The PDK used here is IHP SG13G2 with a modified .lib file: the timing, capacitance and power values were changed, while the .lef, .gds and wire RC files are unchanged. All results below are for the modified .lib, and differ from what the original PDK gives.

## config.mk

```make
export PLATFORM = ihp-sg13g2
export DESIGN_NAME = serial_byte_assembler_flat
export DESIGN_NICKNAME = d
export VERILOG_FILES = /design/src/rtl/serial_byte_assembler_if.sv /design/src/rtl/serial_byte_assembler.sv /design/src/flat_wrapper.sv
export SDC_FILE = /design/constraint.sdc
export NUM_CORES = 1
export LEC_CHECK = 0
export BUFFER_PORTS_ARGS = -buffer_cell sg13g2_buf_2
export CAP_MARGIN = 25
export CELL_PAD_IN_SITES_DETAIL_PLACEMENT = 0
export CELL_PAD_IN_SITES_GLOBAL_PLACEMENT = 1
export CORE_AREA = 18 18 81 84
export CTS_BUF_LIST = sg13g2_buf_2
export DETAILED_ROUTE_END_ITERATION = 12
export DIE_AREA = 0 0 99 102
export LIB_FILES = /design/modified/sg13g2_stdcell_typ_1p20V_25C.lib
export PLACE_DENSITY = 0.84
export SLEW_MARGIN = 40
export SYNTH_ARGS = -nofsm -noshare
export SYNTH_HDL_FRONTEND = slang
export SYNTH_SLANG_ARGS = --single-unit
```

## constraint.sdc

```tcl
create_clock -name clock1M -period 1.6 [get_ports clock1M]
set_clock_uncertainty 0.2 [all_clocks]
set_input_delay 0.16 -clock clock1M [delete_from_list [all_inputs] [get_ports clock1M]]
set_output_delay 0.16 -clock clock1M [all_outputs]
set_load 0.05 [all_outputs]
```

## src/rtl/serial_byte_assembler_if.sv

```systemverilog
// rtl/serial_byte_assembler_if.sv - serial bit input and word handshake bundle for the byte assembler
`timescale 1ns/1ps

interface serial_byte_assembler_if #(
  parameter int WIDTH = 8,
  parameter int CNT_W = $clog2(WIDTH + 1)
);
  logic             data_in;
  logic             write_in;
  logic             ack_in;
  logic [WIDTH-1:0] data_out;
  logic             data_valid;
  logic [CNT_W-1:0] bit_count;
  logic             overflow;

  modport master (
    output data_in, write_in, ack_in,
    input  data_out, data_valid, bit_count, overflow
  );

  modport slave (
    input  data_in, write_in, ack_in,
    output data_out, data_valid, bit_count, overflow
  );
endinterface

```

## src/rtl/serial_byte_assembler.sv

```systemverilog
// rtl/serial_byte_assembler.sv - collects MSB-first serial bits into words and offers them via valid/ack
`timescale 1ns/1ps

module serial_byte_assembler #(
  parameter int WIDTH = 8,
  parameter int CNT_W = $clog2(WIDTH + 1)
) (
  input  logic                  clock1M,
  input  logic                  reset,
  serial_byte_assembler_if.slave bus
);

  typedef enum logic {EMPTY, FULL} state_t;

  state_t           state;
  logic             write_q;
  logic [WIDTH-2:0] shift_q;
  logic [CNT_W-1:0] bit_count_q;
  logic [WIDTH-1:0] data_out_q;
  logic             data_valid_q;
  logic             overflow_q;

  logic             stb;
  logic             word_done;
  logic [WIDTH-1:0] word;

  assign stb       = bus.write_in & ~write_q;
  assign word_done = stb && (bit_count_q == CNT_W'(WIDTH - 1));
  assign word      = {shift_q, bus.data_in};

  assign bus.data_out   = data_out_q;
  assign bus.data_valid = data_valid_q;
  assign bus.bit_count  = bit_count_q;
  assign bus.overflow   = overflow_q;

  always_ff @(posedge clock1M or negedge reset) begin
    if (!reset) begin
      state        <= EMPTY;
      write_q      <= 1'b1;  // a strobe held high across release must not count as a bit
      shift_q      <= '0;
      bit_count_q  <= '0;
      data_out_q   <= '0;
      data_valid_q <= 1'b0;
      overflow_q   <= 1'b0;
    end else begin
      write_q <= bus.write_in;

      if (stb) begin
        if (word_done) begin
          shift_q     <= '0;
          bit_count_q <= '0;
        end else begin
          shift_q     <= word[WIDTH-2:0];
          bit_count_q <= bit_count_q + CNT_W'(1);
        end
      end

      // Input side never stalls: a word finishing while the holder is busy and unacked is lost.
      case (state)
        EMPTY: begin
          if (word_done) begin
            data_out_q   <= word;
            data_valid_q <= 1'b1;
            state        <= FULL;
          end
        end
        FULL: begin
          if (word_done) begin
            if (bus.ack_in) begin
              data_out_q <= word;
            end else begin
              overflow_q <= 1'b1;
            end
          end else if (bus.ack_in) begin
            data_valid_q <= 1'b0;
            state        <= EMPTY;
          end
        end
        default: state <= EMPTY;
      endcase
    end
  end

endmodule

```

## src/flat_wrapper.sv

```systemverilog
// flat-port wrapper written by rule: the top's interface ports become plain ports
module serial_byte_assembler_flat 
#(
  parameter int WIDTH = 8,
  parameter int CNT_W = $clog2(WIDTH + 1)
)
  (clock1M, reset, bus_data_in, bus_write_in, bus_ack_in, bus_data_out, bus_data_valid, bus_bit_count, bus_overflow);
  serial_byte_assembler_if #(.WIDTH(WIDTH), .CNT_W(CNT_W)) bus_i ();
  input  logic clock1M;
  input  logic reset;
  input wire logic [$bits(bus_i.data_in)-1:0] bus_data_in;
  input wire logic [$bits(bus_i.write_in)-1:0] bus_write_in;
  input wire logic [$bits(bus_i.ack_in)-1:0] bus_ack_in;
  output wire logic [$bits(bus_i.data_out)-1:0] bus_data_out;
  output wire logic [$bits(bus_i.data_valid)-1:0] bus_data_valid;
  output wire logic [$bits(bus_i.bit_count)-1:0] bus_bit_count;
  output wire logic [$bits(bus_i.overflow)-1:0] bus_overflow;
  assign bus_i.data_in = bus_data_in;
  assign bus_i.write_in = bus_write_in;
  assign bus_i.ack_in = bus_ack_in;
  assign bus_data_out = bus_i.data_out;
  assign bus_data_valid = bus_i.data_valid;
  assign bus_bit_count = bus_i.bit_count;
  assign bus_overflow = bus_i.overflow;
  serial_byte_assembler #(.WIDTH(WIDTH), .CNT_W(CNT_W)) u_core (.clock1M(clock1M), .reset(reset), .bus(bus_i));
endmodule
```

## ihp-sg13g2_excerpts/config.mk

```make
# Some lines of ihp-sg13g2/config.mk
# The design's config.mk overrides what is set with ?=.
export DONT_USE_CELLS += \
sg13g2_lgcp_1 \
sg13g2_sighold \
sg13g2_slgcp_1 \
sg13g2_dfrbp_2
export CORE_MARGIN ?= 17.5
export PLACE_DENSITY ?= 0.65
export MIN_ROUTING_LAYER    ?= Metal2
export MAX_ROUTING_LAYER    ?= Metal5
```

## ihp-sg13g2_excerpts/tech.lef

```lef
# Some lines of ihp-sg13g2/lef/sg13g2_tech.lef
LAYER Metal2
  TYPE ROUTING ;
  DIRECTION VERTICAL ;
  PITCH 0.48 ;
  WIDTH 0.20 ;
END Metal2
LAYER Metal3
  TYPE ROUTING ;
  DIRECTION HORIZONTAL ;
  PITCH 0.42 ;
  WIDTH 0.20 ;
END Metal3
LAYER Metal4
  TYPE ROUTING ;
  DIRECTION VERTICAL ;
  PITCH 0.48 ;
  WIDTH 0.20 ;
END Metal4
LAYER Metal5
  TYPE ROUTING ;
  DIRECTION HORIZONTAL ;
  PITCH 0.42 ;
  WIDTH 0.20 ;
END Metal5
# Some lines of ihp-sg13g2/lef/sg13g2_stdcell.lef
SITE CoreSite
  CLASS CORE ;
  SIZE 0.48 BY 3.78 ;
END CoreSite
```

## ihp-sg13g2_excerpts/setRC.tcl

```tcl
# Some lines of ihp-sg13g2/setRC.tcl
# Resistance in kohm and capacitance in pF, per um of wire. Final timing uses extracted values instead.
set_layer_rc -layer Metal2 -resistance 2.53519E-03 -capacitance 1.69121E-04
set_layer_rc -layer Metal3 -resistance 1.54329E-03 -capacitance 1.82832E-04
set_layer_rc -layer Metal4 -resistance 6.31424E-04 -capacitance 1.66454E-04
set_layer_rc -layer Metal5 -resistance 6.84051E-04 -capacitance 8.57431E-05
set_wire_rc -signal -resistance 2.07259E-03 -capacitance 1.73072E-04
set_wire_rc -clock -resistance 2.48603E-03 -capacitance 1.44812E-04
```

## ihp-sg13g2_excerpts/modified/cells.lib

```liberty
/* Modified .lib (not the original IHP SG13G2 values) */
/* An excerpt, not the whole library; the values are the modified ones that the flow read. It holds,
   for a selection of cell families, the type with the most instances after synthesis of the first
   run. Some cells of the worst setup path after layout of the first run are included. Delay tables
   are given for some arcs of that path, cut to the rows and columns near its slews and loads. Where
   several tables fit an arc's edges, the slowest sets its delay; tables that set no delay on this
   path are left out. Further tables are examples, with their first few index points only. Other
   cells, attributes and tables are omitted. */
/* /design/modified/sg13g2_stdcell_typ_1p20V_25C.lib (modified) */
library (sg13g2_stdcell_typ_1p20V_25C) {
  delay_model : table_lookup;
  capacitive_load_unit (1,pf);
  leakage_power_unit : "1pW";
  time_unit : "1ns";
  voltage_unit : "1V";
  nom_voltage : 1.2;
  power_lut_template (POWER_7x7ds1) {
    variable_1 : input_transition_time;
    variable_2 : total_output_net_capacitance;
  }
  lu_table_template (TIMING_DELAY_7x7ds1) {
    variable_1 : input_net_transition;
    variable_2 : total_output_net_capacitance;
  }
  power_lut_template (passive_POWER_7x1ds1) {
    variable_1 : input_transition_time;
  }
  cell (sg13g2_a21o_1) {
    area : 12.7008;
    pin (X) {
      direction : "output";
      function : "((A1*A2)+B1)";
      timing () {
        related_pin : "A2";
        timing_sense : positive_unate;
        timing_type : combinational;
        when : "!B1";
        cell_rise (TIMING_DELAY_7x7ds1) {
          index_1 ("0.0186, 0.0966");
          index_2 ("0.001, 0.0234");
          values ( \
            "0.0897724, 0.164595", \
            "0.124986, 0.200257" \
          );
        }
      }
    }
    pin (A1) {
      direction : "input";
      capacitance : 0.00274476;
      rise_capacitance : 0.00273708;
      fall_capacitance : 0.00275244;
    }
    pin (A2) {
      direction : "input";
      capacitance : 0.00283541;
      rise_capacitance : 0.0028799;
      fall_capacitance : 0.00279091;
    }
    pin (B1) {
      direction : "input";
      capacitance : 0.00265795;
      rise_capacitance : 0.00272292;
      fall_capacitance : 0.00259298;
    }
  }
  cell (sg13g2_a21oi_1) {
    area : 9.072;
    cell_leakage_power : 112.187;
    pin (Y) {
      direction : "output";
      function : "!((A1*A2)+B1)";
    }
    pin (A1) {
      direction : "input";
      capacitance : 0.00304406;
      rise_capacitance : 0.00301578;
      fall_capacitance : 0.00307234;
    }
    pin (A2) {
      direction : "input";
      capacitance : 0.00307998;
      rise_capacitance : 0.00312678;
      fall_capacitance : 0.00303319;
    }
    pin (B1) {
      direction : "input";
      capacitance : 0.00290707;
      rise_capacitance : 0.00297829;
      fall_capacitance : 0.00283587;
    }
  }
  cell (sg13g2_and2_1) {
    area : 9.072;
    cell_leakage_power : 121.097;
    pin (X) {
      direction : "output";
      function : "(A*B)";
      timing () {
        related_pin : "A";
        timing_sense : positive_unate;
        timing_type : combinational;
        cell_rise (TIMING_DELAY_7x7ds1) {
          index_1 ("0.0186, 0.0966, 0.174");
          index_2 ("0.001, 0.0234, 0.039");
          values ( \
            "0.0762421, 0.155344, 0.205603", \
            "0.11326, 0.193482, 0.243653", \
            "0.137553, 0.218724, 0.269155" \
          );
        }
      }
    }
    pin (A) {
      direction : "input";
      capacitance : 0.00251713;
      rise_capacitance : 0.00251893;
      fall_capacitance : 0.00251533;
    }
    pin (B) {
      direction : "input";
      capacitance : 0.00251076;
      rise_capacitance : 0.0025636;
      fall_capacitance : 0.00245791;
    }
  }
  cell (sg13g2_buf_2) {
    area : 9.072;
    cell_leakage_power : 185.176;
    pin (X) {
      direction : "output";
      function : "A";
    }
    pin (A) {
      direction : "input";
      capacitance : 0.0028288;
      rise_capacitance : 0.00287604;
      fall_capacitance : 0.00278156;
    }
  }
  cell (sg13g2_dfrbpq_1) {
    area : 48.9888;
    cell_leakage_power : 362.466;
    pin (Q) {
      direction : "output";
      function : "IQ";
      timing () {
        related_pin : "CLK";
        timing_sense : non_unate;
        timing_type : rising_edge;
        cell_rise (TIMING_DELAY_7x7ds1) {
          index_1 ("0.0186, 0.0966, 0.174");
          index_2 ("0.001, 0.0234");
          values ( \
            "0.139118, 0.197185", \
            "0.172556, 0.231135", \
            "0.195401, 0.253873" \
          );
        }
      }
    }
    pin (CLK) {
      direction : "input";
      capacitance : 0.00229883;
      rise_capacitance : 0.00246456;
      fall_capacitance : 0.00210549;
      internal_power () {
        rise_power (passive_POWER_7x1ds1) {
          index_1 ("0.0186, 0.0966");
          values ( \
            "0.0180063, 0.0173766" \
          );
        }
      }
    }
    pin (D) {
      direction : "input";
      capacitance : 0.00117828;
      rise_capacitance : 0.00116991;
      fall_capacitance : 0.00118667;
    }
    pin (RESET_B) {
      direction : "input";
      capacitance : 0.00422193;
      rise_capacitance : 0.00423017;
      fall_capacitance : 0.00421506;
    }
    ff (IQ,IQN) {
      clear : "RESET_B'";
      clocked_on : "CLK";
      next_state : "D";
    }
  }
  cell (sg13g2_dlygate4sd3_1) {
    area : 16.3296;
    pin (X) {
      direction : "output";
      function : "A";
      timing () {
        related_pin : "A";
        timing_sense : positive_unate;
        timing_type : combinational;
        cell_rise (TIMING_DELAY_7x7ds1) {
          index_1 ("0.0966, 0.174");
          index_2 ("0.001, 0.0234, 0.039");
          values ( \
            "0.644067, 0.77423, 0.848983", \
            "0.694176, 0.8242, 0.899278" \
          );
        }
      }
    }
    pin (A) {
      direction : "input";
      capacitance : 0.00162189;
      rise_capacitance : 0.00160181;
      fall_capacitance : 0.00164198;
    }
  }
  cell (sg13g2_inv_1) {
    area : 5.4432;
    cell_leakage_power : 37.1719;
    pin (Y) {
      direction : "output";
      function : "!(A)";
      timing () {
        related_pin : "A";
        timing_sense : negative_unate;
        timing_type : combinational;
        cell_rise (TIMING_DELAY_7x7ds1) {
          index_1 ("0.0186, 0.0966, 0.174");
          index_2 ("0.001, 0.0234");
          values ( \
            "0.0308471, 0.127345", \
            "0.0597501, 0.191068", \
            "0.074189, 0.241545" \
          );
        }
      }
    }
    pin (A) {
      direction : "input";
      capacitance : 0.00278143;
      rise_capacitance : 0.00283162;
      fall_capacitance : 0.00273124;
    }
  }
  cell (sg13g2_mux2_1) {
    area : 18.144;
    cell_leakage_power : 152.73;
    pin (X) {
      direction : "output";
      function : "(!S*A0)+(S*A1)";
      timing () {
        related_pin : "A0";
        timing_sense : positive_unate;
        timing_type : combinational;
        cell_rise (TIMING_DELAY_7x7ds1) {
          index_1 ("0.0186, 0.0966, 0.174");
          index_2 ("0.001, 0.0234, 0.039");
          values ( \
            "0.105757, 0.200291, 0.259712", \
            "0.153296, 0.248276, 0.307826", \
            "0.185647, 0.281822, 0.341564" \
          );
        }
      }
      internal_power () {
        related_pin : "S";
        rise_power (POWER_7x7ds1) {
          index_1 ("0.0186, 0.0966, 0.174");
          index_2 ("0.001, 0.0234, 0.039");
          values ( \
            "0.0147951, 0.0154155, 0.0154603", \
            "0.0146463, 0.0152352, 0.0153304", \
            "0.0145954, 0.0150689, 0.0151693" \
          );
        }
      }
    }
    pin (A0) {
      direction : "input";
      capacitance : 0.00261372;
      rise_capacitance : 0.00265363;
      fall_capacitance : 0.0025738;
    }
    pin (A1) {
      direction : "input";
      capacitance : 0.00271153;
      rise_capacitance : 0.00275129;
      fall_capacitance : 0.00267178;
    }
    pin (S) {
      direction : "input";
      capacitance : 0.00474729;
      rise_capacitance : 0.00479079;
      fall_capacitance : 0.00470379;
    }
  }
  cell (sg13g2_nand2_1) {
    area : 7.2576;
    cell_leakage_power : 72.3086;
    pin (Y) {
      direction : "output";
      function : "!(A*B)";
      timing () {
        related_pin : "A";
        timing_sense : negative_unate;
        timing_type : combinational;
        cell_rise (TIMING_DELAY_7x7ds1) {
          index_1 ("0.0186, 0.0966, 0.174");
          index_2 ("0.001, 0.0234");
          values ( \
            "0.020219, 0.0773057", \
            "0.038898, 0.115267", \
            "0.0482196, 0.145344" \
          );
        }
      }
      internal_power () {
        related_pin : "B";
        rise_power (POWER_7x7ds1) {
          index_1 ("0.0186, 0.0966");
          index_2 ("0.001, 0.0234");
          values ( \
            "0.00268541, 0.00288852", \
            "0.0024754, 0.00270112" \
          );
        }
      }
    }
    pin (A) {
      direction : "input";
      capacitance : 0.0034054;
      rise_capacitance : 0.00345462;
      fall_capacitance : 0.00335618;
    }
    pin (B) {
      direction : "input";
      capacitance : 0.00351418;
      rise_capacitance : 0.00365332;
      fall_capacitance : 0.00337504;
    }
  }
  cell (sg13g2_nor2b_1) {
    area : 9.072;
    cell_leakage_power : 84.6677;
    pin (Y) {
      direction : "output";
      function : "!(A+!B_N)";
      timing () {
        related_pin : "B_N";
        timing_sense : positive_unate;
        timing_type : combinational;
        cell_rise (TIMING_DELAY_7x7ds1) {
          index_1 ("0.0186, 0.0966");
          index_2 ("0.001, 0.0234");
          values ( \
            "0.0711717, 0.201167", \
            "0.104375, 0.234615" \
          );
        }
      }
    }
    pin (A) {
      direction : "input";
      capacitance : 0.00309889;
      rise_capacitance : 0.00317722;
      fall_capacitance : 0.00302055;
    }
    pin (B_N) {
      direction : "input";
      capacitance : 0.00240189;
      rise_capacitance : 0.0024339;
      fall_capacitance : 0.00236988;
    }
  }
  cell (sg13g2_or2_1) {
    area : 9.072;
    cell_leakage_power : 104.554;
    pin (X) {
      direction : "output";
      function : "(A+B)";
      timing () {
        related_pin : "A";
        timing_sense : positive_unate;
        timing_type : combinational;
        cell_rise (TIMING_DELAY_7x7ds1) {
          index_1 ("0.0186, 0.0966, 0.174");
          index_2 ("0.001, 0.0234, 0.039");
          values ( \
            "0.0648217, 0.140692, 0.19064", \
            "0.10756, 0.184032, 0.234041", \
            "0.135122, 0.212594, 0.262555" \
          );
        }
      }
    }
    pin (A) {
      direction : "input";
      capacitance : 0.0029625;
      rise_capacitance : 0.00295116;
      fall_capacitance : 0.00297383;
    }
    pin (B) {
      direction : "input";
      capacitance : 0.00275654;
      rise_capacitance : 0.00281875;
      fall_capacitance : 0.00269432;
    }
  }
  cell (sg13g2_xnor2_1) {
    area : 14.5152;
    cell_leakage_power : 194.767;
    pin (Y) {
      direction : "output";
      function : "!(A^B)";
      timing () {
        related_pin : "A";
        timing_sense : non_unate;
        timing_type : combinational;
        cell_rise (TIMING_DELAY_7x7ds1) {
          index_1 ("0.0186, 0.0966, 0.174");
          index_2 ("0.001, 0.0234, 0.039");
          values ( \
            "0.0538521, 0.184551, 0.273584", \
            "0.0811184, 0.216397, 0.30579", \
            "0.0980567, 0.243903, 0.334069" \
          );
        }
      }
    }
    pin (A) {
      direction : "input";
      capacitance : 0.0059591;
      rise_capacitance : 0.00599428;
      fall_capacitance : 0.00592392;
    }
    pin (B) {
      direction : "input";
      capacitance : 0.00539361;
      rise_capacitance : 0.00541619;
      fall_capacitance : 0.00537103;
    }
  }
}
```

The following results are with the modified .lib, not the original.
# After elaboration in Yosys (flattened, before gate mapping)

Index checks and enable logic that the tools add are counted.
Widths: inputs -> output; s select.

Add/subtract/negate cells: 1
Multiply operators: 0
Divide/modulo/power cells: 0
$lt $le $gt $ge: 0
Eq/ne operators: 5
Shift-type cells: 0
Mux-type cells: 14
Bitwise gates (word level): 4
Reductions and logical operators: 4

Operators with widths:

| cell                | count |
|---|---|
| $mux 8              | 3 |
| $pmux 8 s2          | 1 |
| $reduce_and 3->1    | 3 |
| $mux 7              | 1 |
| $mux 1              | 6 |
| $ne 2x2->1 const B  | 3 |
| $add 4x1->4 const B | 1 |
| $eq 4x3->1 const B  | 1 |
| $mux 4              | 1 |
| $pmux 1 s2          | 2 |
| $not 1->1           | 3 |
| $ne 2x1->1 const B  | 1 |
| $and 1x1->1         | 1 |
| $logic_and 1x1->1   | 1 |

Bits in registers: 23
Bits in latches: 0
Bits in writable memories: 0
ROM bits: 0
Input port bits: 5
Output and inout bits: 14
Logic and storage cells: 35
Memories kept: 0

# Longest topological paths before layout

Gate-level depths: netlist of the first run.

Word-level depth: 5
Mapped depth: 4
Depth with buffers taken out: 3

# Least setup slack after synthesis of the first run

Ideal clock, no wire load.

Kind: flip-flop to flip-flop
Start point: register u_core.bit_count_q[0] (netlist: u_core.bus.bit_count[0])
End point: register u_core.data_out_q[0] (netlist: u_core.bus.data_out[0])
Setup time: 0.113 ns
Arrival time: 1.069 ns
Data required time: 1.287 ns
Setup slack: 0.218 ns
Cell stages (with the launch flop): 4
Path buffers: 0
Clock period less this slack: 1.382 ns
Cells stage by stage: dfrbpq_1 > nand2b_1 > nor4_2 > mux2_1

Longest elaborated chain between the ends: 4
Elaborated cells on any way between the ends: 5
Those cells by class: 3 x eq/ne; 2 x reduce/logical

Ends and longest elaborated chain:

| element                                            | line                        | text |
|---|---|---|
| from (decl)                                        | serial_byte_assembler.sv:18 | `logic [CNT_W-1:0] bit_count_q;` |
| from (signal assigned)                             | serial_byte_assembler.sv:54 | `bit_count_q <= bit_count_q + CNT_W'(1);` |
| $eq 4x3->1 *                                       | serial_byte_assembler.sv:28 | `assign word_done = stb && (bit_count_q == CNT_W'(WIDTH - 1));` |
| $logic_and 1x1->1 *                                | serial_byte_assembler.sv:28 |  |
| $ne 2x2->1 (no line) or $ne 2x1->1 (tied branches) | n/a                         |  |
| $reduce_and 3->1 (no line) *                       | n/a                         |  |
| to (signal assigned)                               | serial_byte_assembler.sv:62 | `data_out_q <= word;` |
| to (signal assigned)                               | serial_byte_assembler.sv:70 | `data_out_q <= word;` |
| to (decl)                                          | serial_byte_assembler.sv:19 | `logic [WIDTH-1:0] data_out_q;` |

Every way passes the cells marked *; elsewhere a longest branch is shown, timed or not.
A chain may end at the register's enable or synchronous reset.

# Worst setup path after layout of the first run

Start point: register u_core.state
End point: register u_core.overflow_q (netlist: u_core.bus.overflow)

Longest elaborated chain between the ends: 1

Ends and longest elaborated chain:

| element                    | line                        | text |
|---|---|---|
| from (decl)                | serial_byte_assembler.sv:15 | `state_t state;` |
| from (signal assigned)     | serial_byte_assembler.sv:38 | `state <= EMPTY;` |
| from (signal assigned)     | serial_byte_assembler.sv:64 | `state <= FULL;` |
| from (signal assigned)     | serial_byte_assembler.sv:76 | `state <= EMPTY;` |
| $reduce_and 3->1 (no line) | n/a                         |  |
| to (signal assigned)       | serial_byte_assembler.sv:44 | `overflow_q <= 1'b0;` |
| to (signal assigned)       | serial_byte_assembler.sv:72 | `overflow_q <= 1'b1;` |
| to (decl)                  | serial_byte_assembler.sv:21 | `logic overflow_q;` |

No other way between the ends.

# The excerpt's cells in the synthesized netlist of the first run

Cells by type:

| cell type                    | count | total area (µm²) |
|---|---|---|
| dfrbpq_1                     | 23    | 1126.7 |
| nand2_1                      | 15    | 108.9 |
| mux2_1                       | 8     | 145.2 |
| a21oi_1                      | 8     | 72.6 |
| xnor2_1                      | 3     | 43.5 |
| nor2b_1                      | 3     | 27.2 |
| and2_1                       | 2     | 18.1 |
| inv_1                        | 2     | 10.9 |
| a21o_1                       | 1     | 12.7 |
| buf_2                        | 1     | 9.1 |
| or2_1                        | 1     | 9.1 |
| types not in the excerpt (8) | 10    | 110.6 |
| total                        | 77    | 1694.6 |

# Slew, load and delay along the final worst setup path of the first run

Extracted parasitics: loads include the wires, and delays are computed at the effective capacitance, not at the whole load.

Kind: flip-flop to flip-flop
Launch clock arrival: 0.3489 ns

Arc by arc:

| cell type     | pins     | transitions  | wire delay to the input (ns) | slew at the input (ns) | output load (pF) | arc delay (ns) | output arrival (ns) |
|---|---|---|---|---|---|---|---|
| dfrbpq_1      | CLK -> Q | rise -> rise | 0.0000                       | 0.0975                 | 0.0139           | 0.2063         | 0.5552 |
| nor2b_1       | B_N -> Y | rise -> rise | 0.0002                       | 0.0578                 | 0.0127           | 0.1557         | 0.7112 |
| dlygate4sd3_1 | A -> X   | rise -> rise | 0.0000                       | 0.1202                 | 0.0076           | 0.6978         | 1.4090 |
| a21o_1        | A2 -> X  | rise -> rise | 0.0000                       | 0.0848                 | 0.0020           | 0.1230         | 1.5320 |

Arrival time: 1.5320 ns
Data required time: 1.6562 ns
Setup slack: 0.1242 ns

The following results are with the modified .lib, not the original.
==> impl_results.rst, run 1 <==
.. list-table::
   :header-rows: 1

   * - Metric
     - Value
   * - Routed via count
     - 624
   * - Core area
     - 0.00401 sq mm
   * - Area of the mapped netlist
     - 0.00169 sq mm
   * - Areal power density over the cells
     - 1230 mW/mm^2
   * - # diodes
     - 0
   * - # hold bufs at CTS
     - 5
   * - Wire length of the first global-routing pass
     - 4.30 mm
   * - Residual DRC
     - 0
   * - Depth of the CTS H-tree
     - 2
   * - Top cells by area in the synthesized netlist
     - dfrbpq_1 66%, mux2_1 8.6%, nand2_1 6.4%, a21oi_1 4.3%, xnor2_1 2.6%
   * - Final GP Congestion
     - 0.472
   * - Switching part of the total power
     - 0.209
   * - Number of antenna violations at the first check in global routing
     - 0
   * - Post-DR wirelength/cell
     - 24.1 um
   * - Post-Place Cell Area
     - 0.00188 sq mm
   * - Headroom to the max-slew limit
     - 0.815
   * - Combined global-route utilization of all metal layers
     - 0.0403
   * - Post-synthesis net count
     - 82
   * - Clock tree buffer depth
     - 2
   * - IR drop worst, VDD
     - 5.15 mV
   * - Total of endpoints with negative setup slack in the final report
     - 0
   * - Clock network power share
     - 0.068
   * - Top-Level Pins
     - 19
   * - Number of nets in the layout
     - 115
   * - Number of inserted filler cells in the final layout
     - 213
   * - Top-count cell post-synth
     - dfrbpq_1
   * - Fraction of final layout cells sized beyond drive strength 1
     - 0.239
   * - Final Cell Area
     - 0.00201 sq mm
   * - Total power
     - 0.00248 W
   * - Die H
     - 102 um
   * - Sequential element share of the synthesized area
     - 0.665
   * - Count of different cell masters after synthesis
     - 19
   * - Startpoint of the lowest-slack hold path
     - bus_write_in
   * - Outcome
     - completed
   * - Unrepaired setup endpoints after global routing
     - false
   * - Effective utilization at floorplan
     - 0.423
   * - Crit path largest cell delay
     - 0.70 ns
   * - Portion of synthesized cell area occupied by the leading cell type
     - 0.665
   * - Number of endpoints with negative hold slack in the final report
     - 0
   * - Worst hold-check slack
     - 0.0213 ns
   * - Achievable Freq
     - 0.678 GHz
   * - Sinks on the clock net
     - 23
   * - Clock insertion delay at the later pin of the skew report
     - 0.35 ns
   * - Transition time at the pin with the least slew margin
     - 0.465 ns
   * - Area growth, synth to finish
     - 18.6%
   * - Die Outline Area
     - 0.0101 sq mm
   * - Startpoint class of the critical path
     - flip-flop
   * - Flip-flop cell with the highest count after synthesis
     - dfrbpq_1
   * - TritonCTS clock tree
     - built
   * - Final Critical Period
     - 1.48 ns
   * - Pin count of the biggest net entering global routing
     - 9
   * - Setup Fix Bufs, Post-CTS
     - 0
   * - Number of gates given a new drive strength after cts
     - 0
   * - Fin crit share
     - 0.922
   * - CTS root buf
     - buf_2
   * - Net switching power of the design
     - 0.000517 W
   * - Warnings from Yosys
     - 1
   * - Placement-stage worst setup slack
     - 0.148 ns
   * - Critical path origin
     - u_core.state
   * - Kind of end point of the critical path
     - flip-flop
   * - Reg2Reg Launch Point
     - u_core.state
   * - Pins over their fanout limit
     - 0
   * - Number of synthesized register bits
     - 23
   * - Max capacitance violation total
     - 0
   * - Maximum fanout along the worst path
     - 3
   * - Count of input and output buffers
     - 18
   * - Relative contribution of sequential cells to total power
     - 0.711
   * - Crit-path cells
     - nor2b_1 > dlygate4sd3_1 > a21o_1
   * - Number of buffers created by CTS
     - 5
   * - Setup slack after layout
     - 0.124 ns
   * - Detailed Route Iter0 Violations
     - 23
   * - Row cnt
     - 17
   * - Setup total negative slack
     - 0 ns
   * - Clock slew at the register clock pins of the worst setup and hold paths
     - 0.10 ns
   * - Leak pwr
     - 130 nW
   * - Cell internal power dissipation
     - 0.00196 W
   * - DR pass1 iterations
     - 3
   * - Category of the most critical setup path
     - reg -> reg
   * - Antenna-violating nets left
     - 0
   * - Proportion of power drawn by combinational gates
     - 0.221
   * - Count of inserted tapcells
     - 0
   * - Die width
     - 99 um
   * - Via count of the first global-routing pass
     - 687
   * - Remaining Overflow, GRT
     - 0
   * - Mapped Avg Cell Area
     - 22.0 sq um
   * - Hold WC Path Type
     - in -> reg
   * - Critical path arrival
     - 1.53 ns
   * - Largest area contributor in the synthesized netlist
     - dfrbpq_1
   * - Number of vias per cell after detailed routing
     - 5.72
   * - Syn Inst Count
     - 77
   * - Number of slew-limit violations in the final report
     - 0
   * - DRT Wirelength
     - 2.63 mm
   * - Required time of the critical path
     - 1.66 ns
   * - Most numerous cell types in the synthesized netlist
     - 23 x dfrbpq_1, 15 x nand2_1, 8 x a21oi_1, 8 x mux2_1
   * - Max stage delay cell, worst path
     - dlygate4sd3_1
   * - Final HPWL DP
     - 1.99 mm
worst max-delay path: cells and delay by family, from the launching register on:
kind,cells,cell delay [ns]
AO/OA/AOI/OAI,1,0.12
buffers and inverters,1,0.70
flip-flops,1,0.21
AND/OR/NAND/NOR,1,0.16
area by class of cell:
type / count / area, sq um / share of cell area
Clock inverter: 1 / 5.44 / 0.00271
Timing Repair Buffer: 28 / 281 / 0.140
Sequential cell: 23 / 1130 / 0.560
Clock buffer: 5 / 45.4 / 0.0226
Multi-Input combinational cell: 50 / 541 / 0.269
Inverter: 2 / 10.9 / 0.00542
power groups by stage:
| stage | Clock [W] | Sequential [W] | Combinational [W] |
|---|---|---|---|
| 4_1_cts | 0.000176 | 0.00176 | 0.000554 |
| 3_5_place_dp | 0 | 0.00180 | 0.000542 |
| 6_report | 0.000169 | 0.00176 | 0.000547 |
| 5_1_grt | 0.000203 | 0.00178 | 0.000577 |
| 2_1_floorplan | 0 | 0.00200 | 0.000180 |
| 3_3_place_gp | 0 | 0.00180 | 0.000536 |
cell usage in the layout (no fill, tap or decap):
master	synthesis	layout
buf_1	1	5
nand2_2	2	2
or2_1	1	1
a21o_1	1	1
and4_1	1	1
nand2b_1	1	1
and2_1	2	2
dlygate4sd3_1	0	5
buf_2	1	23
inv_1	2	3
a22oi_1	1	1
nor4_2	1	1
nor2b_1	3	3
dfrbpq_1	23	23
nand3_1	2	2
mux2_1	8	8
xnor2_1	3	3
nor2_1	1	1
nand2_1	15	15
a21oi_1	8	8
logic make-up after synthesis:
| group | share of synthesized area |
|---|---|
| and+or+nand+nor | 0.151 |
| AOI/OAI and AO/OA | 0.0567 |
| muxes | 0.0857 |
| xor gates and xnor gates | 0.0257 |
| DFF | 0.665 |
| buffers and inverters | 0.0161 |
layer usage:
metal	vias up	GRT usage	routed length (um)
Metal3	4	0.0635	1210
Metal4	0	0	11
Metal5	-	0	0
Metal2	279	0.101	1410
Metal1	341	-	-
path summary, 6_finish.rpt:
kind | to | slack [ns] | depth (start not counted)
setup / recovery | u_core.bus.overflow | 0.12 | 3
hold / removal | u_core.bus.data_valid | 0.02 | 4
setup reg to reg | u_core.bus.overflow | 0.12 | 3
hold reg to reg | u_core.bus.overflow | 0.08 | 1
max in group asynchronous | u_core.bus.data_valid | 0.32 | 3
min in group asynchronous | u_core.shift_q[2] | 0.45 | 2
per-stage QoR:
stage | util | instances
2_1_floorplan | - | 77
3_3_place_gp | 0.468 | 98
3_5_place_dp | 0.468 | 98
4_1_cts | 0.501 | 109
5_1_grt | 0.501 | 109
6_report | 0.501 | 109
registers in the layout (all words and copies together) (netlist names):
| signal | count |
|---|---|
| u_core.bus.bit_count | 4 |
| u_core.bus.data_out | 8 |
| u_core.state | 1 |
| u_core.write_q | 1 |
| u_core.shift_q | 7 |
| u_core.bus.data_valid | 1 |
| u_core.bus.overflow | 1 |
(Power assumes the default switching activity.)
==> run 2: changes to the inputs <==
--- a/config.mk
+++ b/config.mk
@@ -13,8 +13,10 @@
 export CTS_BUF_LIST = sg13g2_buf_2
 export DETAILED_ROUTE_END_ITERATION = 12
 export DIE_AREA = 0 0 99 102
+export GPL_TIMING_DRIVEN = 0
 export LIB_FILES = /design/modified/sg13g2_stdcell_typ_1p20V_25C.lib
 export PLACE_DENSITY = 0.84
+export SKIP_CTS_REPAIR_TIMING = 1
 export SLEW_MARGIN = 40
 export SYNTH_ARGS = -nofsm -noshare
 export SYNTH_HDL_FRONTEND = slang
The following results are with the modified .lib, not the original.
==> impl_results.rst, run 2 (synthesized netlist as in run 1, its figures left out) <==
.. list-table::
   :header-rows: 1

   * - Metric
     - Value
   * - Outcome
     - completed
   * - Clock network power share
     - 0.067
   * - Critical path arrival
     - 1.55 ns
   * - Hold WC Path Type
     - in -> reg
   * - Category of the most critical setup path
     - in -> reg
   * - IR drop worst, VDD
     - 6.20 mV
   * - Number of vias per cell after detailed routing
     - 5.65
   * - Achievable Freq
     - 0.660 GHz
   * - Pin count of the biggest net entering global routing
     - 9
   * - Number of cells on the critical path
     - 6
   * - Die H
     - 102 um
   * - Areal power density over the cells
     - 1210 mW/mm^2
   * - Cell internal power dissipation
     - 0.00197 W
   * - Final HPWL DP
     - 2.01 mm
   * - Sinks on the clock net
     - 23
   * - Total of endpoints with negative setup slack in the final report
     - 0
   * - DR pass1 iterations
     - 4
   * - Number of endpoints with negative hold slack in the final report
     - 0
   * - Wire length of the first global-routing pass
     - 4.26 mm
   * - Headroom to the max-slew limit
     - 0.857
   * - Depth of the worst hold-timing path
     - 4
   * - Number of slew-limit violations in the final report
     - 0
   * - Detailed Route Iter0 Violations
     - 54
   * - Core area
     - 0.00401 sq mm
   * - CTS root buf
     - buf_2
   * - Family of cells with the greatest summed delay on the critical path
     - buffers and inverters
   * - Effective utilization at floorplan
     - 0.423
   * - Layout Utilization
     - 0.514
   * - Depth of the CTS H-tree
     - 2
   * - Crit path largest cell delay
     - 0.58 ns
   * - Number of buffers created by CTS
     - 5
   * - Number of antenna violations at the first check in global routing
     - 0
   * - Relative contribution of sequential cells to total power
     - 0.709
   * - Top-Level Pins
     - 19
   * - Row cnt
     - 17
   * - Final GP Congestion
     - 0.472
   * - Proportion of power drawn by combinational gates
     - 0.225
   * - Switching part of the total power
     - 0.207
   * - # diodes
     - 0
   * - Total power
     - 0.00248 W
   * - Clock slew at the register clock pins of the worst setup and hold paths
     - 0.09 ns
   * - Max stage delay cell, worst path
     - dlygate4sd3_1
   * - Clock insertion delay at the later pin of the skew report
     - 0.34 ns
   * - Flip-flop count of the largest register after layout
     - 8
   * - Remaining Overflow, GRT
     - 0
   * - Number of cells traversed by the worst register-to-register path
     - 3
   * - Residual DRC
     - 0
   * - Most used cells in the layout excluding fill and tap cells
     - 25 x buf_2, 23 x dfrbpq_1, 15 x nand2_1, 8 x a21oi_1, 8 x mux2_1
   * - Leak pwr
     - 125 nW
   * - Routed via count
     - 638
   * - Count of inserted tapcells
     - 0
   * - Transition time at the pin with the least slew margin
     - 0.359 ns
   * - Startpoint class of the critical path
     - input port
   * - Via count of the first global-routing pass
     - 676
   * - DRT Wirelength
     - 2.67 mm
   * - Final Critical Period
     - 1.51 ns
   * - Post-DR wirelength/cell
     - 23.6 um
   * - Fin crit share
     - 0.947
   * - Unrepaired setup endpoints after global routing
     - false
   * - Pins over their fanout limit
     - 0
   * - Fraction of final layout cells sized beyond drive strength 1
     - 0.257
   * - Die Outline Area
     - 0.0101 sq mm
   * - Net switching power of the design
     - 0.000514 W
   * - Count of input and output buffers
     - 18
   * - Number of nets in the layout
     - 119
   * - Cell count after placement
     - 101
   * - Crit-path cells
     - dlygate4sd3_1 > buf_2 > nor2b_1 > nor4_2 > buf_8 > mux2_1
   * - Required time of the critical path
     - 1.64 ns
   * - Max capacitance violation total
     - 0
   * - Antenna-violating nets left
     - 0
   * - Die width
     - 99 um
   * - Clock tree buffer depth
     - 2
   * - Kind of end point of the critical path
     - flip-flop
   * - Maximum fanout along the worst path
     - 8
   * - Count of non-filler cells in the finished layout
     - 113
   * - Worst Path Buf+Inv
     - 3
   * - Area growth, synth to finish
     - 21.5%
   * - Most common cell after layout, fill and taps aside
     - buf_2
   * - Combined global-route utilization of all metal layers
     - 0.0404
   * - TritonCTS clock tree
     - built
run 2: layer usage:
metal   track usage  part of all wire  routed length (um)  vias to the layer above
Metal5            0                 0                   0                        -
Metal4            0             0.014                  38                        0
Metal3       0.0639              0.44                1180                        7
Metal2        0.101              0.55                1460                      283
Metal1            -                 -                   -                      348
run 2: power by group through the flow:
| stage | logic (W) | registers [W] | clock network [W] |
|---|---|---|---|
| finish | 0.000558 | 0.00176 | 0.000165 |
| global route | 0.000591 | 0.00178 | 0.000200 |
| CTS | 0.000550 | 0.00176 | 0.000174 |
| detailed placement | 0.000548 | 0.00180 | 0 |
| global placement | 0.000538 | 0.00179 | 0 |
| floorplan | 0.000180 | 0.00200 | 0 |
run 2: per-stage QoR:
stage	hold WS, ns	TNS (ns)	cell area (sq um)	setup WS [ns]
detailed placement	0.0634	-1.58	1900	-0.213
floorplan	0.0151	0	1690	0.218
global placement	0.0536	0	1860	0.0119
CTS	-0.182	-0.917	1950	-0.130
global route	0.0201	0	2060	0.0300
finish	0.0592	0	2060	0.0852
run 2: final cells by class:
cell class	count	area (sq um)
clock buffer	5	45.4
multi-input combinational	50	541
fill	228	1950
sequential	23	1130
buffer	2	16.3
inverter	2	10.9
clock inverter	1	5.44
timing repair buffer	30	314
run 2: worst reg2reg max path: cells and delay by family, from the launching register on:
| kind | cells | stage delay, ns |
|---|---|---|
| xor+xnor | 1 | 0.12 |
| buf+inv | 1 | 0.73 |
| flops | 1 | 0.25 |
| simple gates | 1 | 0.10 |
run 2: final timing paths:
| kind | endpoint | from | slack, ns |
|---|---|---|---|
| worst max-delay path | u_core.bus.data_out[4] | bus_ack_in | 0.09 |
| worst min-delay path | u_core.bus.data_valid | bus_write_in | 0.06 |
| worst max register to register | u_core.bus.bit_count[1] | u_core.bus.bit_count[0] | 0.11 |
| worst min register to register | u_core.bus.overflow | u_core.bus.overflow | 0.08 |
| max in group asynchronous | u_core.bus.data_out[2] | reset | 0.64 |
| min in group asynchronous | u_core.state | reset | 0.08 |
